`src/rtl/rst_tick_seq_pkg.sv`:
```
// rst_tick_seq_pkg -- shared state encoding, default parameter values and a
// small helper used to size the sequencer's shared cycle counter.
package rst_tick_seq_pkg;

  // Sequencer states. Every state except ST_RUN reports seq_busy.
  typedef enum logic [1:0] {
    ST_HOLD    = 2'd0,
    ST_RELEASE = 2'd1,
    ST_RUN     = 2'd2,
    ST_SWRST   = 2'd3
  } seq_state_e;

  // Default parameter values for rst_tick_seq.
  localparam int DEF_NUM_CH      = 4;
  localparam int DEF_HOLD_CYCLES = 5;
  localparam int DEF_STAGGER     = 16;
  localparam int DEF_DIV_W       = 16;

  // Larger of two integers, used at elaboration time only.
  function automatic int max_int(input int a, input int b);
    return (a > b) ? a : b;
  endfunction

endpackage

```
`src/rtl/rst_tick_seq_tick_div.sv`:
```
// tick_div -- one per-channel clock-enable divider.
// While clr is high the counter and tick are held at zero. Once clr drops,
// tick pulses on the edge that completes each period of div+1 cycles, so the
// first pulse lands div cycles after the first edge with clr low, and div=0
// yields a tick on every cycle. The divide value is captured at the first
// edge of every period (the release edge and the edge after each wrap), so a
// change in the middle of a period only affects the following period.
module tick_div
  import rst_tick_seq_pkg::*;
#(
  parameter int DIV_W = DEF_DIV_W
) (
  input  logic             ref_clk,
  input  logic             clr,
  input  logic [DIV_W-1:0] div,
  output logic             tick
);

  logic [DIV_W-1:0] r_cnt;
  logic [DIV_W-1:0] r_div_q;
  logic             r_tick;
  logic [DIV_W-1:0] w_div_cur;

  // Period length in force: fresh sample at period start, held value otherwise.
  always_comb begin
    w_div_cur = r_div_q;
    if (r_cnt == '0) begin
      w_div_cur = div;
    end
  end

  // Count within the period; wrap and pulse when the count reaches the divide value.
  always_ff @(posedge ref_clk) begin
    if (clr) begin
      r_cnt   <= '0;
      r_div_q <= '0;
      r_tick  <= 1'b0;
    end else begin
      r_div_q <= w_div_cur;
      if (r_cnt == w_div_cur) begin
        r_cnt  <= '0;
        r_tick <= 1'b1;
      end else begin
        r_cnt  <= r_cnt + DIV_W'(1);
        r_tick <= 1'b0;
      end
    end
  end

  assign tick = r_tick;

endmodule

```
`src/rtl/rst_tick_seq.sv`:
```
// rst_tick_seq -- staggered multi-channel reset sequencer with optional
// per-channel tick generators.
//
// After rst drops, all channel resets stay asserted for HOLD_CYCLES cycles,
// then channel 0 is released, followed by each higher channel STAGGER cycles
// apart. One cycle after the last release the sequencer enters RUN and raises
// ready. In RUN a single-cycle sw_rst_req re-asserts every channel reset,
// holds it for HOLD_CYCLES cycles and replays the staggered release.
//
// Build option: define RST_TICK_SEQ_TICK_EN to instantiate one tick_div per
// channel. Without it, tick is tied low, div_val is ignored and no divider
// hardware exists; the reset sequencing is identical in both builds.
//
// o_dbg_state exposes the current sequencer state for observation.
module rst_tick_seq
  import rst_tick_seq_pkg::*;
#(
  parameter int NUM_CH      = DEF_NUM_CH,
  parameter int HOLD_CYCLES = DEF_HOLD_CYCLES,
  parameter int STAGGER     = DEF_STAGGER,
  parameter int DIV_W       = DEF_DIV_W
) (
  input  logic                    ref_clk,
  input  logic                    rst,
  input  logic                    sw_rst_req,
  input  logic [NUM_CH*DIV_W-1:0] div_val,
  output logic [NUM_CH-1:0]       rst_out,
  output logic [NUM_CH-1:0]       tick,
  output logic                    ready,
  output logic                    seq_busy,
  output seq_state_e              o_dbg_state
);

  // The shared counter must reach HOLD_CYCLES (hold state) and STAGGER-1.
  localparam int CNT_W = $clog2(max_int(HOLD_CYCLES, STAGGER) + 1);

  // Reset vector right after the first release: every channel but 0 held.
  localparam logic [NUM_CH-1:0] FIRST_REL = ~NUM_CH'(1);

  seq_state_e        r_state;
  seq_state_e        w_state_nxt;
  logic [CNT_W-1:0]  r_cnt;
  logic [CNT_W-1:0]  w_cnt_nxt;
  logic [NUM_CH-1:0] r_rst_out;
  logic [NUM_CH-1:0] w_rst_out_nxt;

  // Handshake note: sw_rst_req is a plain single-cycle request with no ready
  // or acknowledge; it is acted on only when sampled high while in RUN and is
  // silently dropped in every other state. rst overrides everything.

  // Next-state, next-count and next reset vector for the sequencer.
  always_comb begin
    w_state_nxt   = r_state;
    w_cnt_nxt     = r_cnt;
    w_rst_out_nxt = r_rst_out;
    case (r_state)
      // The counter already holds the number of rst=0 edges seen, including
      // the first one, so the release happens when it equals HOLD_CYCLES.
      ST_HOLD: begin
        w_rst_out_nxt = '1;
        if (r_cnt == CNT_W'(HOLD_CYCLES)) begin
          w_state_nxt   = ST_RELEASE;
          w_cnt_nxt     = '0;
          w_rst_out_nxt = FIRST_REL;
        end else begin
          w_cnt_nxt = r_cnt + CNT_W'(1);
        end
      end
      // Channels release in ascending order, so shifting the vector left
      // releases exactly the next channel. An all-zero vector means the
      // last channel went down on the previous edge.
      ST_RELEASE: begin
        if (r_rst_out == '0) begin
          w_state_nxt = ST_RUN;
          w_cnt_nxt   = '0;
        end else if (r_cnt == CNT_W'(STAGGER - 1)) begin
          w_cnt_nxt     = '0;
          w_rst_out_nxt = r_rst_out << 1;
        end else begin
          w_cnt_nxt = r_cnt + CNT_W'(1);
        end
      end
      ST_RUN: begin
        if (sw_rst_req) begin
          w_state_nxt   = ST_SWRST;
          w_cnt_nxt     = '0;
          w_rst_out_nxt = '1;
        end
      end
      // Entered on the request edge with the count at zero, so the release
      // edge is the one where the count has reached HOLD_CYCLES-1.
      ST_SWRST: begin
        w_rst_out_nxt = '1;
        if (r_cnt == CNT_W'(HOLD_CYCLES - 1)) begin
          w_state_nxt   = ST_RELEASE;
          w_cnt_nxt     = '0;
          w_rst_out_nxt = FIRST_REL;
        end else begin
          w_cnt_nxt = r_cnt + CNT_W'(1);
        end
      end
      default: begin
        w_state_nxt   = ST_HOLD;
        w_cnt_nxt     = '0;
        w_rst_out_nxt = '1;
      end
    endcase
  end

  // Sequencer registers; rst restarts the whole sequence from HOLD.
  always_ff @(posedge ref_clk) begin
    if (rst) begin
      r_state   <= ST_HOLD;
      r_cnt     <= '0;
      r_rst_out <= '1;
    end else begin
      r_state   <= w_state_nxt;
      r_cnt     <= w_cnt_nxt;
      r_rst_out <= w_rst_out_nxt;
    end
  end

  assign rst_out     = r_rst_out;
  assign ready       = (r_state == ST_RUN);
  assign seq_busy    = (r_state != ST_RUN);
  assign o_dbg_state = r_state;

`ifdef RST_TICK_SEQ_TICK_EN
  // Dividers are cleared from the reset value the channel will hold after
  // this edge, so a tick can never coincide with an asserted channel reset
  // and counting starts on the very edge a channel is released.
  logic [NUM_CH-1:0] w_clr;
  assign w_clr = w_rst_out_nxt | {NUM_CH{rst}};

  for (genvar gi = 0; gi < NUM_CH; gi++) begin : g_div
    tick_div #(
      .DIV_W (DIV_W)
    ) u_tick_div (
      .ref_clk (ref_clk),
      .clr     (w_clr[gi]),
      .div     (div_val[gi*DIV_W +: DIV_W]),
      .tick    (tick[gi])
    );
  end
`else
  // No dividers in this build: ticks are tied off and div_val is ignored.
  logic w_div_unused;
  assign w_div_unused = ^div_val;
  assign tick         = '0;
`endif

endmodule

```
`config.mk`:
```
export PLATFORM = asap7
export DESIGN_NAME = rst_tick_seq
export DESIGN_NICKNAME = d
export VERILOG_FILES = /design/src/rtl/rst_tick_seq_pkg.sv /design/src/rtl/rst_tick_seq_tick_div.sv /design/src/rtl/rst_tick_seq.sv
export SDC_FILE = /design/constraint.sdc
export NUM_CORES = 1
export LEC_CHECK = 0
export CORE_MARGIN = 1.2
export CORE_UTILIZATION = 40
export CORNER = TC
export CTS_CLUSTER_DIAMETER = 15
export DETAILED_ROUTE_END_ITERATION = 7
export DONT_BUFFER_PORTS = 1
export PLACE_DENSITY = 0.61
export SYNTH_ARGS = -nofsm -noshare
export SYNTH_HDL_FRONTEND = slang
export SYNTH_HIERARCHICAL = 1
export SYNTH_MINIMUM_KEEP_SIZE = 0
export SYNTH_SLANG_ARGS = --single-unit
```
`constraint.sdc`:
```
# times in ps, capacitances in fF
create_clock -name ref_clk -period 560 [get_ports ref_clk]
set_clock_uncertainty 10 [all_clocks]
set_input_delay 56 -clock ref_clk [delete_from_list [all_inputs] [get_ports ref_clk]]
set_output_delay 56 -clock ref_clk [all_outputs]
set_load 0.5 [all_outputs]
```
==> results.py, run 1 <==
metrics = {
    "place": {
        "place_inst": 129,
        "dpl_cell_area_um2": 12.0,
        "portBuffers": 0,
        "place_hpwl_um": 159,
        "gp_congestion": 0.508,
        "dpl_worst_slack_ps": 264,
    },
    "sta": {
        "fin_crit_sh": 0.533,
        "final_max_slew_viol_count": 0,
        "period_minus_slack_ps": 298,
        "setup_violations": 0,
        "setup_ws_ps": 262,
        "hold_viol": 0,
        "fmax_mhz": 3350,
        "rsz0062_at_grt": "no",
        "tns_ps": 0,
        "worstMarginPinSlew_ps": 115,
        "slew_headroom": 0.642,
    },
    "clocking": {
        "cts-buffers-inserted": 3,
        "clk_pin_slew_ps": 21,
        "clockBufferDepth": 2,
        "cts-resized-gates": 0,
        "ctsHoldBuffers": 0,
        "postCtsSetupRepairBufs": 0,
        "cts_tree": "built",
        "clock_latency_ps": 40,
        "cts_num_sinks": 11,
        "htree_num_levels": 1,
        "cts_root_buf": "BUFx2",
    },
    "route": {
        "dr.pass1.iters": 2,
        "wl_m3_um": 86,
        "routed_wl_um": 202,
        "vias": 818,
        "wl_per_cell_um": 1.52,
        "dr_wl_m4_um": 26,
        "drt-initial-drc-count": 44,
        "ant_nets": 0,
        "m2Wirelength_um": 83,
        "vias_per_cell": 6.15,
        "drcViolationCount": 0,
    },
    "cells_and_area": {
        "layout.nets": 163,
        "post-route-cell-area_um2": 12.3,
        "drive_gt1_frac": 0.284,
        "synthToLayoutAreaGrowth_pct": 7.68,
        "antenna_cells": 0,
        "fill_cells": 140,
        "finalNonFillerCells": 133,
    },
    "global_route": {
        "first_global_vias": 775,
        "overflow": 0,
        "grt_max_degree": 13,
        "grt_use_total": 0.0451,
        "grt_pass1_wl_um": 345,
    },
    "synthesis": {
        "synth_cells": 96,
        "yosysSeqAreaShare": 0.282,
        "yosysWarnings": 32,
        "synth.most_common_cell": "INVx1",
        "ys_types": 28,
        "synthTopCellsByArea": "DFFHQNx1, OA21x2, NAND2x1",
        "synth.top_cells.by_count": "INVx1, DFFHQNx1, OA21x2",
        "synth_area_um2": 11.4,
        "synth_seq_cells": 11,
        "synth_top_area_cell": "DFFHQNx1",
        "synth_top_area_frac": 0.282,
        "async_flop_share": 0,
        "syn_avg_cell_area_um2": 0.119,
        "ys.flop_type": "DFFHQNx1",
    },
    "worst_hold_path": {
        "hp-class": "input port to flip-flop",
        "hp-start": "rst",
    },
    "flow_run": {
        "max_cap_viol_count": 0,
    },
    "floorplanning": {
        "die-width_um": 7.74,
        "start_util": 0.419,
        "core_um2": 27.1,
        "pin_count": 79,
        "fp-row-count": 19,
        "die-height_um": 7.74,
        "dieArea_um2": 59.8,
    },
    "critical_path": {
        "worstSetupEndpointType": "output port",
        "crit_required_ps": 494,
        "r2r_start": "o_dbg_state[1]$_SDFFE_PP0P_",
        "crit_fanout": 12,
        "critPathKind": "flip-flop to output port",
        "crit_path_start_kind": "flip-flop",
        "crit_path_start": "o_dbg_state[1]$_SDFFE_PP0P_",
        "cp.arrival_ps": 232,
    },
    "run_status": {
        "outcome": "completed",
    },
    "power": {
        "ir_drop_v": 0.00144,
        "p_per_area_nw_per_um2": 3810,
        "cellLeakagePower_nw": 10.6,
    },
}
-- critical path, stage by stage (launching register included) --
cell	delay, ps
DFFHQNx1	101
INVx1	49
NAND2x1	30
INVx1	12
-- flip-flops by register name, indices dropped and copies added (netlist names) --
signal	count
r_cnt	5
rst_out	4
o_dbg_state	2
-- final cells by class --
class | instances | area, um2 | area share
clock buffer | 4 | 0.292 | 0.0238
inverter | 14 | 0.627 | 0.0511
multi-input combinational | 62 | 6.85 | 0.559
sequential | 11 | 3.21 | 0.262
tap | 38 | 1.11 | 0.0904
tie | 4 | 0.175 | 0.0143
-- routing by layer --
layer / part of all wire / GRT usage / up-vias
M7: 0 / 0 / -
M6: 0 / 0 / 0
M5: 0.025 / 0.0208 / 0
M4: 0.13 / 0.0238 / 6
M3: 0.43 / 0.0764 / 47
M2: 0.41 / 0.102 / 436
M1: - / - / 329
-- path summary, 6_finish.rpt --
check / end / cells past startpoint / slack (ps)
setup reg to reg: r_cnt[1]$_SDFFE_PP0P_ / 4 / 265
setup / recovery: ready / 3 / 262
hold reg to reg: rst_out[3]$_SDFFE_PP1P_ / 2 / 67
hold / removal: rst_out[0]$_SDFFE_PP1P_ / 1 / 7
-- placed cells by master (no fill, tap or decap), drive strengths merged --
cell type / Yosys / final
INV: 14 / 14
DFFHQN: 11 / 11
OA21: 9 / 9
NAND2: 7 / 7
OR4: 5 / 5
OR3: 4 / 4
NOR2: 4 / 4
OR5: 4 / 4
AO21: 4 / 4
TIELO: 1 / 4
BUF: 8 / 4
AOI21: 3 / 3
OA211: 3 / 3
AND2: 3 / 3
AND3: 3 / 3
XNOR2: 2 / 2
OAI21: 2 / 2
AND4: 2 / 2
XOR2: 1 / 1
AO211: 1 / 1
OA31: 1 / 1
OA221: 1 / 1
AOI211: 1 / 1
AO221: 1 / 1
AO22: 1 / 1
-- report_power, final --
part	switching (mW)	internal, mW	total (mW)
clock	0.00764	0.00723	0.0149
sequential	0.00157	0.0241	0.0257
combinational	0.00301	0.00312	0.00614
total	0.0122	0.0345	0.0467
-- cells by family after synthesis --
logic type,after synthesis,synth area share
buf+inv,22,0.113
flops,11,0.282
other cells,1,0.00384
xor+xnor,3,0.0423
compound gates,27,0.293
simple gates,32,0.266
-- metrics by stage --
step	total power [mW]	util	hold WS [ps]
finish	0.0467	0.452	6.92
global route	0.0482	0.452	4.49
CTS	0.0468	0.452	6.74
detailed placement	0.0327	0.441	53.0
global placement	0.0326	0.441	52.7
floorplan	0.0329	-	52.4
No activity file was read; power rests on OpenSTA's default activity.
==> run 2, diff against run 1 <==
Settings changed: PLACE_DENSITY 0.61 to 0.63.
Clock period 560 ps to 270 ps, I/O delays scaled along.
==> results.py, run 2 (same netlist as run 1, synthesis figures left out) <==
metrics = {
    "run_status": {
        "outcome": "completed",
    },
    "worst_hold_path": {
        "hp-class": "input port to flip-flop",
        "hp-start": "rst",
    },
    "global_route": {
        "grt_pass1_wl_um": 345,
        "grt_use_total": 0.0459,
        "first_global_vias": 828,
        "overflow": 0,
        "grt_max_degree": 12,
    },
    "route": {
        "dr_wl_m4_um": 22,
        "wl_m3_um": 92,
        "ant_nets": 0,
        "wl_per_cell_um": 1.43,
        "routed_wl_um": 202,
        "drt-initial-drc-count": 23,
        "vias": 852,
        "m2Wirelength_um": 83,
        "dr.pass1.iters": 2,
        "vias_per_cell": 6.04,
        "drcViolationCount": 0,
    },
    "clocking": {
        "cts-resized-gates": 0,
        "clk_pin_slew_ps": 24,
        "cts_num_sinks": 11,
        "postCtsSetupRepairBufs": 0,
        "htree_num_levels": 1,
        "clockBufferDepth": 2,
        "clock_latency_ps": 41,
        "cts_root_buf": "BUFx2",
        "cts_tree": "built",
        "cts-buffers-inserted": 3,
    },
    "critical_path": {
        "crit_required_ps": 295,
        "crit_path_start": "o_dbg_state[0]$_SDFFE_PP0P_",
        "crit_fanout": 7,
        "r2r_start": "o_dbg_state[0]$_SDFFE_PP0P_",
        "critPathMaxStageDelay_ps": 71,
        "critPathKind": "flip-flop to flip-flop",
        "crit_path_start_kind": "flip-flop",
        "slowest_stage": "DFFHQNx1",
        "crit_chain": "BUFx3 -> NAND2x1 -> OR5x1 -> AO21x1 -> OA211x2",
        "cp.arrival_ps": 267,
        "worstSetupEndpointType": "flip-flop",
    },
    "sta": {
        "slew_headroom": 0.759,
        "setup_violations": 0,
        "worstMarginPinSlew_ps": 77.1,
        "hold_viol": 0,
        "fmax_mhz": 4140,
        "tns_ps": 0,
        "period_minus_slack_ps": 241,
        "rsz0062_at_grt": "no",
        "fin_crit_sh": 0.894,
        "final_max_slew_viol_count": 0,
        "whs_ps": 8.98,
    },
    "power": {
        "swShare": 0.239,
        "power_switching_mw": 0.0267,
        "p_clk_frac": 0.392,
        "p_per_area_nw_per_um2": 8550,
        "internal_power_mw": 0.0850,
        "seqPwrFrac": 0.454,
        "ir_drop_v": 0.00347,
        "cellLeakagePower_nw": 12.1,
        "comb_power_share": 0.154,
    },
    "cells_and_area": {
        "final_common_cell": "INVx1",
        "multi_input_area_um2": 6.85,
        "drive_gt1_frac": 0.340,
        "regArea_um2": 3.21,
        "antenna_cells": 0,
        "layout.nets": 171,
        "synthToLayoutAreaGrowth_pct": 14.7,
        "mostFrequentLayoutCells": "INVx1, DFFHQNx1, OA21x2, NAND2x1, BUFx3",
        "largest_register": "r_cnt",
        "largest_reg_flops": 5,
        "fill_cells": 157,
    },
    "place": {
        "portBuffers": 0,
        "place_hpwl_um": 160,
        "gp_congestion": 0.491,
    },
    "flow_run": {
        "max_cap_viol_count": 0,
    },
    "floorplanning": {
        "die-height_um": 7.74,
        "fp-row-count": 19,
        "start_util": 0.419,
        "dieArea_um2": 59.8,
        "pin_count": 79,
        "die-width_um": 7.74,
        "core_um2": 27.1,
    },
}
-- run 2: area by class of cell --
cell class,count,share of cell area
Timing Repair Buffer,8,0.0513
Sequential cell,11,0.246
Tie cell,4,0.0134
Clock buffer,4,0.0324
Inverter,14,0.0480
Tap cell,38,0.0848
Multi-Input combinational cell,62,0.525
-- run 2: final timing paths --
kind / endpoint / slack (ps) / depth (start not counted)
worst min-delay path: rst_out[1]$_SDFFE_PP1P_ / 9 / 2
worst max register to register: r_cnt[2]$_SDFFE_PP0P_ / 29 / 5
worst min register to register: rst_out[3]$_SDFFE_PP1P_ / 66 / 2
worst max-delay path: r_cnt[2]$_SDFFE_PP0P_ / 29 / 5
-- run 2: per-layer routing --
metal  GRT usage  vias up  share of wire
M6             0        0              0
M2        0.0980      454           0.41
M3        0.0849       49           0.46
M5        0.0151        0          0.015
M4        0.0273        4           0.11
M7             0        -              0
M1             -      345              -
-- run 2: power by group through the flow --
stage	clock, mW	sequential, mW	combinational [mW]
floorplan	0	0.0537	0.0145
global placement	0	0.0528	0.0166
detailed placement	0	0.0527	0.0167
CTS	0.0443	0.0508	0.0172
global route	0.0461	0.0508	0.0183
finish	0.0438	0.0508	0.0172
-- run 2: timing repair --
action                                  4_1_cts  5_1_grt
hold endpoints to repair                      1        0
endpoints found under the setup margin        0        0
hold buffers                                  2        0
-- run 2: critical path: cells and delay by family (launching register included) --
family          cells  cell delay (ps)
flops               1               71
simple gates        2               63
compound gates      2               55
buf+inv             1               35
-- run 2: stage by stage --
stage | cell area, um2 | power (mW) | utilization | setup slack, ps | instances
final | 13.1 | 0.112 | 0.481 | 28.6 | 141
after floorplan | 11.5 | 0.0681 | - | 27.6 | 99
after global routing | 13.1 | 0.115 | 0.481 | 23.6 | 141
after detailed placement | 12.5 | 0.0694 | 0.460 | 36.0 | 135
after CTS | 13.1 | 0.112 | 0.481 | 29.6 | 141
after global placement | 12.5 | 0.0694 | 0.460 | 37.2 | 135
==> run 3, diff against run 2 <==
Settings changed: CORE_UTILIZATION 40 to 55, PLACE_DENSITY 0.63 to 0.8.
Clock period 270 ps to 220 ps, I/O delays scaled along.
==> results.py, run 3 (same netlist as run 1, synthesis figures left out) <==
metrics = {
    "clocking": {
        "htree_num_levels": 1,
        "clock_latency_ps": 41,
        "cts-buffers-inserted": 3,
        "cts_root_buf": "BUFx2",
        "cts_num_sinks": 11,
        "clk_pin_slew_ps": 23,
        "cts_tree": "built",
        "clockBufferDepth": 2,
    },
    "place": {
        "dpl_cell_area_um2": 13.6,
        "portBuffers": 0,
        "dpl_worst_slack_ps": -2.87,
        "gp_congestion": 0.514,
        "place_hpwl_um": 173,
    },
    "floorplanning": {
        "start_util": 0.588,
        "core_um2": 19.4,
        "dieArea_um2": 48.3,
        "die-height_um": 6.95,
        "die-width_um": 6.95,
        "pin_count": 79,
        "fp-row-count": 16,
    },
    "sta": {
        "period_minus_slack_ps": 226,
        "hold_viol": 0,
        "final_max_slew_viol_count": 0,
        "rsz0062_at_grt": "yes",
        "fin_crit_sh": 1.03,
        "setup_ws_ps": -5.68,
        "worstMarginPinSlew_ps": 81.3,
        "fmax_mhz": 4430,
        "slew_headroom": 0.746,
        "setup_violations": 4,
    },
    "critical_path": {
        "worstSetupEndpointType": "flip-flop",
        "crit_path_start_kind": "flip-flop",
        "crit_fanout": 5,
        "critPathKind": "flip-flop to flip-flop",
        "crit_required_ps": 248,
        "cp.arrival_ps": 253,
    },
    "global_route": {
        "first_global_vias": 862,
        "grt_pass1_wl_um": 375,
        "grt_use_total": 0.0613,
        "overflow": 0,
        "grt_max_degree": 11,
    },
    "route": {
        "dr.pass1.iters": 2,
        "vias": 981,
        "vias_per_cell": 6.45,
        "wl_per_cell_um": 1.56,
        "routed_wl_um": 237,
        "drcViolationCount": 0,
        "ant_nets": 0,
        "drt-initial-drc-count": 13,
    },
    "run_status": {
        "violations": "setup timing",
        "outcome": "finished, violations left",
    },
    "cells_and_area": {
        "largest_register": "r_cnt",
        "drive_gt1_frac": 0.467,
        "mostFrequentLayoutCells": "BUFx3, INVx1, DFFHQNx1, OA21x2",
        "final_util": 0.747,
        "final_common_cell": "BUFx3",
        "layout.nets": 188,
        "synthToLayoutAreaGrowth_pct": 27.0,
        "fill_cells": 102,
        "antenna_cells": 0,
        "largest_reg_flops": 5,
        "post-route-cell-area_um2": 14.5,
    },
    "power": {
        "ir_drop_v": 0.00360,
        "p_per_area_nw_per_um2": 8730,
        "cellLeakagePower_nw": 15.8,
    },
    "flow_run": {
        "max_cap_viol_count": 0,
    },
    "worst_hold_path": {
        "hp-class": "input port to flip-flop",
    },
}
-- run 3: per-layer routing --
| metal | up-vias | track usage | wire length (um) | share of wire |
|---|---|---|---|---|
| M4 | 6 | 0.0357 | 35 | 0.15 |
| M7 | - | 0 | 0 | 0 |
| M1 | 379 | - | - | - |
| M5 | 0 | 0.0235 | 5 | 0.021 |
| M6 | 0 | 0 | 0 | 0 |
| M2 | 530 | 0.128 | 86 | 0.36 |
| M3 | 66 | 0.114 | 110 | 0.46 |
-- run 3: timing repair --
action | CTS | global route
setup buffers | 2 | 1
hold buffers | 2 | 0
hold endpoints to repair | 1 | 0
pin swaps | 2 | 7
gates cloned | 0 | 0
endpoints found under the setup margin | 7 | 9
gates resized for setup | 2 | 1
-- run 3: final timing paths --
path / startpoint / endpoint / slack [ps] / cells past startpoint
hold / removal: rst / rst_out[1]$_SDFFE_PP1P_ / 6 / 2
hold reg to reg: rst_out[0]$_SDFFE_PP1P_ / rst_out[0]$_SDFFE_PP1P_ / 69 / 2
setup / recovery: r_cnt[0]$_SDFFE_PP0P_ / rst_out[1]$_SDFFE_PP1P_ / -6 / 4
setup reg to reg: r_cnt[0]$_SDFFE_PP0P_ / rst_out[1]$_SDFFE_PP1P_ / -6 / 4
-- run 3: area by class of cell --
class / count / area, um2 / share of cell area
multi-input cells: 62 / 6.93 / 0.479
well taps: 32 / 0.933 / 0.0645
clock buffers: 4 / 0.292 / 0.0202
tie cells: 4 / 0.175 / 0.0121
flip-flops and latches: 11 / 3.22 / 0.223
inverters: 14 / 0.642 / 0.0444
repair buffers: 25 / 2.27 / 0.157
-- run 3: report_power, final --
| part | leakage, nW | internal (mW) | total [mW] | switching [mW] |
|---|---|---|---|---|
| clock network | 0.273 | 0.0184 | 0.0392 | 0.0208 |
| logic | 13.1 | 0.0123 | 0.0243 | 0.0120 |
| registers | 2.45 | 0.0613 | 0.0627 | 0.00137 |
-- run 3: through the flow --
stage	cells	hold WS (ps)	setup TNS (ps)	power, mW
3_5_place_dp	143	18.8	-12.7	0.0865
4_1_cts	151	5.03	-4.80	0.126
5_1_grt	152	4.47	-31.9	0.129
3_3_place_gp	143	18.8	-7.79	0.0862
6_report	152	5.93	-9.31	0.126
2_1_floorplan	99	18.4	-45.5	0.0837
-- run 3: worst max-delay path: stages (launching register included) --
cell	delay, ps
DFFHQNx1	58
OR4x1	45
OR3x1	44
OR5x1	46
OA21x2	19
